$ cat src/rtl/serial_pattern_tx.sv
// serial_pattern_tx: MSB-first serial word transmitter with Moore-decoded outputs.
// Define SERIAL_PATTERN_TX_PARITY_EN to append an even-parity bit after the data bits.
module serial_pattern_tx #(
    parameter int WIDTH = 8,
    parameter int LEN_W = 4
) (
    input  logic             Clk,
    input  logic             Reset,
    input  logic             Start,
    input  logic [WIDTH-1:0] Data,
    input  logic [LEN_W-1:0] Len,
    output logic             Ready,
    output logic             Busy,
    output logic             Valid,
    output logic             OUT,
    output logic             Done,
    output logic [1:0]       Estado_Salida
);
    typedef enum logic [1:0] {IDLE = 2'b00, LOAD = 2'b01, SHIFT = 2'b10, DONE = 2'b11} state_t;
    state_t           r_state, w_next;
    logic [WIDTH-1:0] r_data, r_sreg, w_aligned;
    logic [LEN_W-1:0] r_len, w_len;
    logic [LEN_W:0]   r_cnt, w_cnt_init;
    logic             w_last;
`ifdef SERIAL_PATTERN_TX_PARITY_EN
    logic             r_par;
`endif
    assign w_len = (Len == '0 || int'(Len) > WIDTH) ? LEN_W'(WIDTH) : Len;
    // Left-align the word so bit Len-1 lands in the MSB; bits above Len fall off.
    assign w_aligned = r_data << (WIDTH - int'(r_len));
    assign w_last = r_cnt == (LEN_W+1)'(1);
`ifdef SERIAL_PATTERN_TX_PARITY_EN
    assign w_cnt_init = {1'b0, r_len} + (LEN_W+1)'(1);
`else
    assign w_cnt_init = {1'b0, r_len};
`endif
    always_ff @(posedge Clk) begin
        if (Reset) r_state <= IDLE;
        else       r_state <= w_next;
    end
    always_comb begin
        w_next        = IDLE;
        Ready         = 1'b0;
        Busy          = 1'b1;
        Valid         = 1'b0;
        OUT           = 1'b0;
        Done          = 1'b0;
        Estado_Salida = r_state;
        case (r_state)
            IDLE: begin
                w_next = Start ? LOAD : IDLE;
                Ready  = 1'b1;
                Busy   = 1'b0;
            end
            LOAD: w_next = SHIFT;
            SHIFT: begin
                w_next = w_last ? DONE : SHIFT;
                Valid  = 1'b1;
`ifdef SERIAL_PATTERN_TX_PARITY_EN
                OUT    = w_last ? r_par : r_sreg[WIDTH-1];
`else
                OUT    = r_sreg[WIDTH-1];
`endif
            end
            DONE: begin
                w_next = IDLE;
                Done   = 1'b1;
            end
            default: w_next = IDLE;
        endcase
    end
    always_ff @(posedge Clk) begin
        if (Reset) begin
            r_data <= '0;
            r_len  <= '0;
            r_sreg <= '0;
            r_cnt  <= '0;
`ifdef SERIAL_PATTERN_TX_PARITY_EN
            r_par  <= 1'b0;
`endif
        end else begin
            case (r_state)
                IDLE: if (Start) begin
                    r_data <= Data;
                    r_len  <= w_len;
                end
                LOAD: begin
                    r_sreg <= w_aligned;
                    r_cnt  <= w_cnt_init;
`ifdef SERIAL_PATTERN_TX_PARITY_EN
                    r_par  <= ^w_aligned;
`endif
                end
                SHIFT: begin
                    r_sreg <= r_sreg << 1;
                    r_cnt  <= r_cnt - (LEN_W+1)'(1);
                end
                default: ;
            endcase
        end
    end
endmodule

$ cat config.mk
export PLATFORM = ihp-sg13g2
export DESIGN_NAME = serial_pattern_tx
export DESIGN_NICKNAME = d
export VERILOG_FILES = /design/src/rtl/serial_pattern_tx.sv
export SDC_FILE = /design/constraint.sdc
export NUM_CORES = 1
export LEC_CHECK = 0
export ABC_AREA = 1
export BUFFER_PORTS_ARGS = -buffer_cell sg13g2_buf_2
export CORE_MARGIN = 35
export CORE_UTILIZATION = 61
export CTS_CLUSTER_SIZE = 5
export DETAILED_ROUTE_END_ITERATION = 8
export GPL_TIMING_DRIVEN = 0
export HOLD_SLACK_MARGIN = 0.03
export PLACE_DENSITY_LB_ADDON = 0.08
export SLEW_MARGIN = 10
export SYNTH_ARGS = -nofsm -noshare
export SYNTH_HDL_FRONTEND = slang
export SYNTH_SLANG_ARGS = --single-unit
$ cat constraint.sdc
create_clock -name Clk -period 3.1 [get_ports Clk]
set_input_delay 0.62 -clock Clk [delete_from_list [all_inputs] [get_ports Clk]]
set_output_delay 0.62 -clock Clk [all_outputs]
set_load 0.005 [all_outputs]
==> metrics.md, run 1 <==
| Metric | Value |
|---|---|
| Total gr overflow | 0 |
| Initial Util | between 60% and 70% |
| Mux share of post-synthesis cell area | 0% |
| Max-Slew Margin vs Limit | just over 90% |
| Req. time, crit path | about 2.5 ns |
| Detailed Routing Iterations Pass 1 | 4 |
| Final setup vio count | 0 |
| Status | finished clean |
| DR vias/cell | between 5 and 6 |
| Syn Inst Count | 205 |
| Worst path max stage delay | approximately 0.24 ns |
| Worst Path Arrival | 1.00 ns |
| Nets | around 280 |
| Largest family of logic cells by synthesized area | simple AND/OR/NAND/NOR gates |
| Die H | approximately 140 µm |
| Post-layout min period | 1.62 ns |
| DP Worst Slack | 1.64 ns |
| Worst setup margin | between 1 and 1.5 ns |
| Clock Skew | ~0.0093 ns |
| PD cells | around 230 mW/mm² |
| Clock transition at path regs | ~0.080 ns |
| Max cap viols | 0 |
| TAP cells | 0 |
| Hold Crit Class | flop to flop |
| Final WL | approximately 5000 µm |
| Number of diodes | 0 |
| Critical path buffer and inverter count | 4 |
| Fin crit share | between 50% and 60% |
| First-pass GRT wire length | ~8000 µm |
| DP Cell Count | 259 |
| GPL Wtd Cong | about 0.51 |
| Design Area, Final | between 0.003 and 0.004 mm² |
| ANT nets after route | 0 |
| Final Max Slew Viols | 0 |
| Netlist Area Pre-Place | approximately 0.0028 mm² |
| Setup Buffers After CTS | 0 |
| CTS Buf Count | 5 |
| Dpl hpwl | approximately 4100 µm |
| CTS tree | done |
| Clock Latency Late Sink | around 0.2 ns |
| Core Footprint | roughly 0.0043 mm² |
| Row Count | 17 |
| Residual DRC | 0 |
| Tot GR Track Use | under 10% |
| Via Count | 1389 |
| Share of layout cells above drive strength 1 | ~14% |
| Critical path's slowest cell | dfrbpq_1 |
| Seq/Total Area, Yosys | between 40 and 50% |
| Post-CTS Hold Buffers | 0 |
| Critical Path Source Type | flop |
| Most common cell after layout, fill and taps aside | a21oi_1 |
| Kind of critical path | flop to primary output |
| XOR/XNOR Fraction of Synth Area | less than 1% |
| Critical Path, Cell by Cell | inv_1 -> nor2_2 -> buf_1 -> inv_2 -> nor2b_1 -> buf_2 |
| Leakage | approximately 80 nW |
| Syn Area/Cell | 13.5 µm² |
| Placed inst area | ~0.0032 mm² |
| Largest net degree at the start of global routing | 9 |
| Setup TNS | 0 ns |
| Die width | approximately 140 µm |
| I/O pins | 22 |
| DRT iter0 DRCs | a little under 70 |
| CTS root buf | buf_2 |
| Pins over their fanout limit | 0 |
| CTS resizes | 0 |
| Simple-gate portion of the synthesized area | 23.5% |
| Most frequent cells in the layout | a21oi_1 (35), inv_1 (31), nand2_1 (28) |
| Non-filler cells, final | 265 |
| CP endpoint kind | primary output |
| Clk sinks | 27 |
| CP delay by family, top | buffers and inverters |
| Die area | approximately 0.019 mm² |
| Clock buffer depth | 2 |
| Flops & latches, synth | 27 |
| Vias in the first global route | approximately 1400 |
| Final hold violation count | 0 |
| Per-cell routed wire length | approximately 19 µm |
| Worst IR drop on VDD | ~0.0036 V |
| Htree depth | 2 |
| Synth warn | 1 |
| Peak Freq | between 600 and 700 MHz |
| Initial antenna violation count | 0 |
| RSZ-0062 raised after global routing | false |
| I/O Buffers | 21 |
| Synth cell types | 19 |
| Worst-path fanout max | 8 |
| Worst-Margin Slew | between 0.2 and 0.25 ns |
| Compound-Gate Fraction of Synth Area | 20.4% |
| Area growth syn-to-layout | 17.4% |
==> report_power, final <==
group          switching [mW]  internal, mW  total [mW]
Sequential             0.0151         0.509       0.524
Combinational          0.0791        0.0459       0.125
Clock                  0.0668        0.0335       0.100
Total                   0.161         0.588       0.749
==> state kept, by name (all words and copies together) (netlist names) <==
register,count
r_cnt,5
Estado_Salida,2
r_len,4
r_data,8
r_sreg,8
==> worst min-delay path, stage by stage (launching register included) <==
cell	delay [ns]
dfrbpq_1	0.20
inv_1	0.03
a21oi_1	0.05
==> area by class of cell <==
cell class | count | area (µm²)
multi-input combinational | 141 | 1230
tie | 27 | 196
fill | 215 | 1070
clock buffer | 5 | 45.4
inverter | 31 | 171
buffer | 5 | 36.3
timing repair buffer | 28 | 241
clock inverter | 1 | 5.44
sequential | 27 | 1320
==> stage by stage <==
step | util [%] | power [mW] | hold WS, ns
finish | 75.3 | 0.749 | 0.303
global route | 75.3 | 0.780 | 0.328
CTS | 75.3 | 0.751 | 0.305
detailed placement | 74.1 | 0.657 | 0.283
global placement | 72.9 | 0.652 | 0.287
floorplan | - | 0.618 | 0.267
==> cells by family after synthesis <==
group                     Yosys count
DFF                                27
buffers and inverters              36
xor gates and xnor gates            1
and+or+nand+nor                    78
AOI/OAI and AO/OA                  62
other                               1
==> per-layer routing <==
layer | vias up | GRT usage, % | share of wire, % | wire length [µm]
Metal3 | 20 | 6.25 | 46 | 2290
Metal5 | - | 0 | 0 | 0
Metal4 | 0 | 0 | 1.7 | 84
Metal1 | 788 | - | - | -
Metal2 | 581 | 8.43 | 53 | 2650
==> worst paths after layout <==
path                               startpoint                endpoint  slack (ns)  depth (start not counted)
hold / removal         r_data[7]$_SDFFE_PP0P_  r_data[7]$_SDFFE_PP0P_        0.30                          2
hold reg to reg        r_data[7]$_SDFFE_PP0P_  r_data[7]$_SDFFE_PP0P_        0.30                          2
setup reg to reg        r_len[1]$_SDFFE_PP0P_  r_sreg[6]$_SDFFE_PP0P_        1.76                         10
setup / recovery  Estado_Salida[1]$_SDFF_PP0_                     OUT        1.48                          6
==> Yosys cell counts <==
cell       n  area, µm²
nor2_2     6       65.3
nor2b_1    3       27.2
nand2b_1   3       27.2
nand4_1    2       21.8
inv_2      1       7.26
nand2_1   28        203
nand2_2    3       32.7
o21ai_1   25        227
dfrbpq_1  27       1320
buf_1      5       36.3
inv_1     30        163
a22oi_1    2       21.7
nor2_1    14        102
and2_1     1       9.07
nor3_1     9       81.6
xnor2_1    1       14.5
nand3_1    9       81.6
a21oi_1   35        318
tiehi      1       7.26
(Power assumes the default switching activity.)
==> run 2, diff against run 1 <==
--- a/config.mk
+++ b/config.mk
@@ -8,7 +8,7 @@
 export ABC_AREA = 1
 export BUFFER_PORTS_ARGS = -buffer_cell sg13g2_buf_2
 export CORE_MARGIN = 35
-export CORE_UTILIZATION = 61
+export CORE_UTILIZATION = 52
 export CTS_CLUSTER_SIZE = 5
 export DETAILED_ROUTE_END_ITERATION = 8
 export GPL_TIMING_DRIVEN = 0
==> constraint.sdc (replaced) <==
create_clock -name Clk -period 1.3 [get_ports Clk]
set_input_delay 0.26 -clock Clk [delete_from_list [all_inputs] [get_ports Clk]]
set_output_delay 0.26 -clock Clk [all_outputs]
set_load 0.005 [all_outputs]
==> run 2 against run 1 <==
Net effect:
- cell area grew 1.3%
- sequential power rose by 140%
- global-route usage shrank 0.054 points
- sequential share of layout area fell by 0.46 points
- register-to-register slack worse by 1.6 ns
- largest cell class unchanged
==> metrics.md, run 2 (synthesis results as in run 1) <==
| Metric | Value |
|---|---|
| Status | finished clean |
| Worst path max stage delay | 0.26 ns (+0.02 ns) |
| DR top layer | Metal4 |
| Critical Path, Cell by Cell | nor2_2 -> buf_1 -> nor2_1 -> inv_1 -> nor2_1 -> nor3_1 -> nand2_1 -> nand3_1 -> nor2b_1 -> nor2_1 |
| Worst-path fanout max | 8 (unchanged) |
| Clock Latency Late Sink | 0.19 ns (about the same) |
| Critical Path Source Type | flop |
| First-pass GRT wire length | 8220 µm (+2.1%) |
| Largest net degree at the start of global routing | 9 (unchanged) |
| Clk sinks | 27 (unchanged) |
| Clock share of power | 16.6% (+3.2 points) |
| DR WL Metal3 | 2380 µm (+4.1%) |
| Max cap viols | 0 (unchanged) |
| TAP cells | 0 (unchanged) |
| Share of layout cells above drive strength 1 | 15.0% (+1.5 points) |
| DR vias/cell | 5.21 (-0.52%) |
| Reg power frac | 67.4% (-2.5 points) |
| CP delay by family, top | simple AND/OR/NAND/NOR gates |
| Final core utilization | 66.7% (-8.5 points) |
| CTS root buf | buf_4 |
| Net Sw Frac | 20.8% (-0.72 points) |
| CTS Buf Count | 5 (unchanged) |
| Core Footprint | 0.00493 mm² (+14%) |
| Combinational Power Share | 16.0% (-0.7 points) |
| Number of diodes | 0 (unchanged) |
| RSZ-0062 raised after global routing | false |
| Wire length on Metal4 | 67 µm (-20%) |
| Final setup vio count | 0 (unchanged) |
| Critical path's slowest cell | dfrbpq_1 |
| Worst-Margin Slew | 0.203 ns (-0.00675 ns) |
| Die width | 143 µm (+4.1%) |
| Row Count | 18 (+1) |
| Worst IR drop on VDD | 0.00270 V (-26%) |
| DRT iter0 DRCs | 74 (+8.8%) |
| Cell mode on critical path | nor2_1 |
| Clock Skew | 0.00476 ns (-0.00458 ns) |
| Vias in the first global route | 1335 (-3.7%) |
| I/O pins | 22 (unchanged) |
| Htree depth | 2 (unchanged) |
| Via Count | 1387 (-0.14%) |
| Final WL | 5170 µm (+2.9%) |
| Residual DRC | 0 (unchanged) |
| Nets | 282 (+0.36%) |
| ANT nets after route | 0 (unchanged) |
| CP endpoint kind | flop |
| I/O Buffers | 21 (unchanged) |
| Pins over their fanout limit | 0 (unchanged) |
| Dpl hpwl | 4290 µm (+3.5%) |
| Die H | 143 µm (+4.1%) |
| Final hold violation count | 0 (unchanged) |
| Initial antenna violation count | 0 (unchanged) |
| Detailed Routing Iterations Pass 1 | 4 (unchanged) |
| Initial Util | 56.1% (-8.0 points) |
| GPL Wtd Cong | 0.503 (-1.6%) |
| Most common cell after layout, fill and taps aside | a21oi_1 |
| Cell-internal power | 1.48 mW (+150%) |
| Fin crit share | 90.8% |
| CTS tree | done |
| Clock transition at path regs | 0.05 ns (-0.03 ns) |
| Total gr overflow | 0 (unchanged) |
| P_sw | 0.387 mW (+140%) |
| Largest registers | r_data x8, r_sreg x8, r_cnt x5 |
| R2r setup slk | 0.12 ns (-1.64 ns) |
| Per-cell routed wire length | 19.4 µm (+2.5%) |
| Tot GR Track Use | 3.56% (-0.054 points) |
| Metal2 wire length | 2720 µm (+2.6%) |
| Peak Freq | between 800 and 900 MHz |
| Leakage | 110 nW (+38%) |
| Final Max Slew Viols | 0 (unchanged) |
| Critical path buffer and inverter count | 2 (-2) |
| Max-Slew Margin vs Limit | 91.9% (+0.27 points) |
| Hold Crit Class | input port to flop |
| Worst Path Arrival | 1.26 ns (+0.26 ns) |
| PD cells | 567 mW/mm² (+150%) |
| Setup TNS | 0 ns (unchanged) |
| Kind of critical path | flop to flop |
| Post-layout min period | between 1 and 1.5 ns |
| Die area | 0.0204 mm² (+8.3%) |
| Clock buffer depth | 2 (unchanged) |
| Hold slack | 0.221 ns (-0.0820 ns) |
| Req. time, crit path | 1.38 ns (-1.10 ns) |
| Post-CTS Hold Buffers | 0 (unchanged) |
| Most frequent cells in the layout | a21oi_1 (35), inv_1 (31), nand2_1 (28) |
| Area growth syn-to-layout | 18.9% |
## run 2: worst paths after layout
check                         start                           to  cells past startpoint
min reg2reg  r_data[7]$_SDFFE_PP0P_       r_data[7]$_SDFFE_PP0P_                      2
max reg2reg   r_len[0]$_SDFFE_PP0P_       r_sreg[6]$_SDFFE_PP0P_                     10
min                           Reset  Estado_Salida[1]$_SDFF_PP0_                      2
max           r_len[0]$_SDFFE_PP0P_       r_sreg[6]$_SDFFE_PP0P_                     10
## run 2: through the flow
stage | instance area (µm²) | cells | total power [mW] | setup slack (ns)
finish | 3290 | 266 | 1.87 | 0.119
global placement | 3150 | 252 | 1.56 | 0.137
CTS | 3280 | 266 | 1.88 | 0.0297
global route | 3290 | 266 | 1.95 | 0.00372
floorplan | 2960 | 231 | 1.47 | 0.310
detailed placement | 3200 | 259 | 1.57 | 0.00508
## run 2: power groups by stage
stage	combinational, mW	sequential, mW	clock [mW]
after global placement	0.286	1.27	0
final	0.299	1.26	0.309
after detailed placement	0.295	1.27	0
after floorplan	0.213	1.26	0
after CTS	0.298	1.26	0.325
after global routing	0.341	1.26	0.350
## run 2: metal layers
layer	GRT usage, %	vias up
Metal1	-	793
Metal2	8.21	580
Metal3	6.22	14
Metal4	0	0
Metal5	0	-
## run 2: layout make-up
| class | instances | area, µm² |
|---|---|---|
| inverters | 31 | 171 |
| repair buffers | 29 | 254 |
| multi-input cells | 141 | 1230 |
| clock inverters | 1 | 5.44 |
| plain buffers | 5 | 36.3 |
| clock buffers | 5 | 72.6 |
| fillers | 284 | 1640 |
| flip-flops and latches | 27 | 1320 |
| tie cells | 27 | 196 |
## run 2: repair_timing
item | 4_1_cts | 5_1_grt
setup buffers | 1 | 0
setup endpoints to repair | 3 | 7
pin swaps | 1 | 2
gates resized for setup | 0 | 4
==> run 3, diff against run 2 <==
--- a/config.mk
+++ b/config.mk
@@ -7,6 +7,7 @@
 export LEC_CHECK = 0
 export ABC_AREA = 1
 export BUFFER_PORTS_ARGS = -buffer_cell sg13g2_buf_2
+export CORE_ASPECT_RATIO = 0.75
 export CORE_MARGIN = 35
 export CORE_UTILIZATION = 52
 export CTS_CLUSTER_SIZE = 5
==> run 3 against run 2 <==
Net effect:
- non-clock buffer count up 1
- flip-flop and latch count unchanged
- fmax down 2.7%
- global-route usage grew 0.11 points
- hold slack improved by 0.0074 ns
- via count rose by 2.7%
- core utilization up 2.6 points
- power up 0.98%
- register-to-register slack is essentially flat
- critical path depth fell by 4
- die area grew 0.52%
==> metrics.md, run 3 (synthesis results as in run 1) <==
| Metric | Value |
|---|---|
| Status | finished clean |
| Fin crit share | 93.3% (+2.5 points) |
| Most frequent cells in the layout | a21oi_1 (35), inv_1 (30), nand2_1 (28) |
| Req. time, crit path | 1.04 ns (-0.34 ns) |
| CTS Buf Count | 5 (unchanged) |
| Final setup vio count | 0 (unchanged) |
| Tot GR Track Use | 3.67% (+0.11 points) |
| Clock Skew | 0.00122 ns (-0.00354 ns) |
| Via Count | 1424 (+2.7%) |
| Share of layout cells above drive strength 1 | 15.4% (+0.32 points) |
| Clk sinks | 27 (unchanged) |
| Nets | 283 (+0.35%) |
| Post-layout min period | 1.21 ns (+0.0325 ns) |
| Peak Freq | 824 MHz (-2.7%) |
| ANT nets after route | 0 (unchanged) |
| Worst-Margin Slew | 0.199 ns (-0.00353 ns) |
| Row Count | 15 (-3) |
| Dpl hpwl | 4490 µm (+4.6%) |
| Pins over their fanout limit | 0 (unchanged) |
| CTS tree | done |
| Max-Slew Margin vs Limit | 92.0% (+0.14 points) |
| Hold Crit Class | input port to flop |
| Die H | 133 µm (-6.8%) |
| Worst-path fanout max | 8 (unchanged) |
| Leakage | 103 nW (-6.3%) |
| Final hold violation count | 0 (unchanged) |
| RSZ-0062 raised after global routing | true |
| Residual DRC | 0 (unchanged) |
| DR vias/cell | 5.33 (+2.3%) |
| Post-CTS Hold Buffers | 0 (unchanged) |
| Kind of critical path | flop to primary output |
| GPL Wtd Cong | 0.498 (-1.0%) |
| DP Cell Count | 259 (unchanged) |
| Die area | 0.0205 mm² (+0.52%) |
| Final Max Slew Viols | 0 (unchanged) |
| PD cells | 571 mW/mm² (+0.65%) |
| First-pass GRT wire length | 8660 µm (+5.4%) |
| Vias in the first global route | 1437 (+7.6%) |
| Placed inst area | 0.00320 mm² (unchanged) |
| I/O pins | 22 (unchanged) |
| Total chip power | 1.88 mW (+0.98%) |
| Worst IR drop on VDD | 0.00529 V (+96%) |
| Core Footprint | 0.00476 mm² (-3.4%) |
| Per-cell routed wire length | 20.6 µm (+6.0%) |
| Clock buffer depth | 2 (unchanged) |
| DRT iter0 DRCs | 71 (-4.1%) |
| TAP cells | 0 (unchanged) |
| DP Worst Slack | 0.0227 ns (+0.0176 ns) |
| Worst Path Arrival | 0.95 ns (-0.31 ns) |
| Initial Util | 58.1% (+2.0 points) |
| Hold slack | 0.228 ns (+0.00742 ns) |
| Total gr overflow | 0 (unchanged) |
| Number of diodes | 0 (unchanged) |
| Die width | 154 µm (+7.9%) |
| Design Area, Final | 0.00330 mm² (+0.33%) |
| Non-filler cells, final | 267 (+0.38%) |
| Htree depth | 2 (unchanged) |
| Most common cell after layout, fill and taps aside | a21oi_1 |
| CTS root buf | buf_4 |
| Area growth syn-to-layout | 19.3% |
| Worst setup margin | 0.0868 ns (-0.0325 ns) |
| I/O Buffers | 21 (unchanged) |
| Detailed Routing Iterations Pass 1 | 4 (unchanged) |
| Clock transition at path regs | 0.05 ns (about the same) |
| Critical Path Source Type | flop |
| Largest net degree at the start of global routing | 9 (unchanged) |
| Clock Latency Late Sink | 0.19 ns (about the same) |
| Max cap viols | 0 (unchanged) |
| CP endpoint kind | primary output |
| Largest registers | r_data x8, r_sreg x8, r_cnt x5 |
| Initial antenna violation count | 0 (unchanged) |
| Final WL | 5500 µm (+6.4%) |
==> run 3: layer usage <==
layer	up-vias	wire length, µm	global-route usage (%)
Metal2	606	2650	7.84
Metal4	2	95	0
Metal1	794	-	-
Metal3	22	2750	6.91
Metal5	-	2	0
==> run 3: critical path: stages (launching register included) <==
cell and delay [ns]:
dfrbpq_1 0.24, inv_1 0.07, nor2_2 0.07, buf_2 0.14
inv_2 0.08, nor2b_1 0.06, buf_2 0.08
==> run 3: power by group <==
part           internal, mW  switching, mW
sequential             1.22         0.0371
clock                 0.145          0.175
combinational         0.115          0.192
total                  1.48          0.404
==> run 3: path summary, 6_finish.rpt <==
path / from / to / slack, ns / cells after the start
max: Estado_Salida[1]$_SDFF_PP0_ / OUT / 0.09 / 6
max reg2reg: r_len[2]$_SDFFE_PP0P_ / r_sreg[2]$_SDFFE_PP0P_ / 0.11 / 9
min: Reset / Estado_Salida[1]$_SDFF_PP0_ / 0.23 / 2
min reg2reg: r_data[7]$_SDFFE_PP0P_ / r_data[7]$_SDFFE_PP0P_ / 0.30 / 2
==> run 3: area by class of cell <==
class | count | area (µm²)
Fill cell | 252 | 1460
Buffer | 5 | 36.3
Timing Repair Buffer | 30 | 261
Clock buffer | 5 | 72.6
Tie cell | 27 | 196
Sequential cell | 27 | 1320
Inverter | 31 | 172
Multi-Input combinational cell | 141 | 1240
Clock inverter | 1 | 5.44
==> run 3: stage by stage <==
step / setup TNS (ns) / util, %
after floorplan: 0 / -
after global placement: 0 / 66.1
after detailed placement: 0 / 67.2
after CTS: 0 / 68.8
after global routing: -0.000570 / 69.3
final: 0 / 69.3
==> run 3: what timing repair did <==
action	in CTS	in global routing
setup buffers	0	2
endpoints found under the setup margin	0	11
resized for setup	0	5
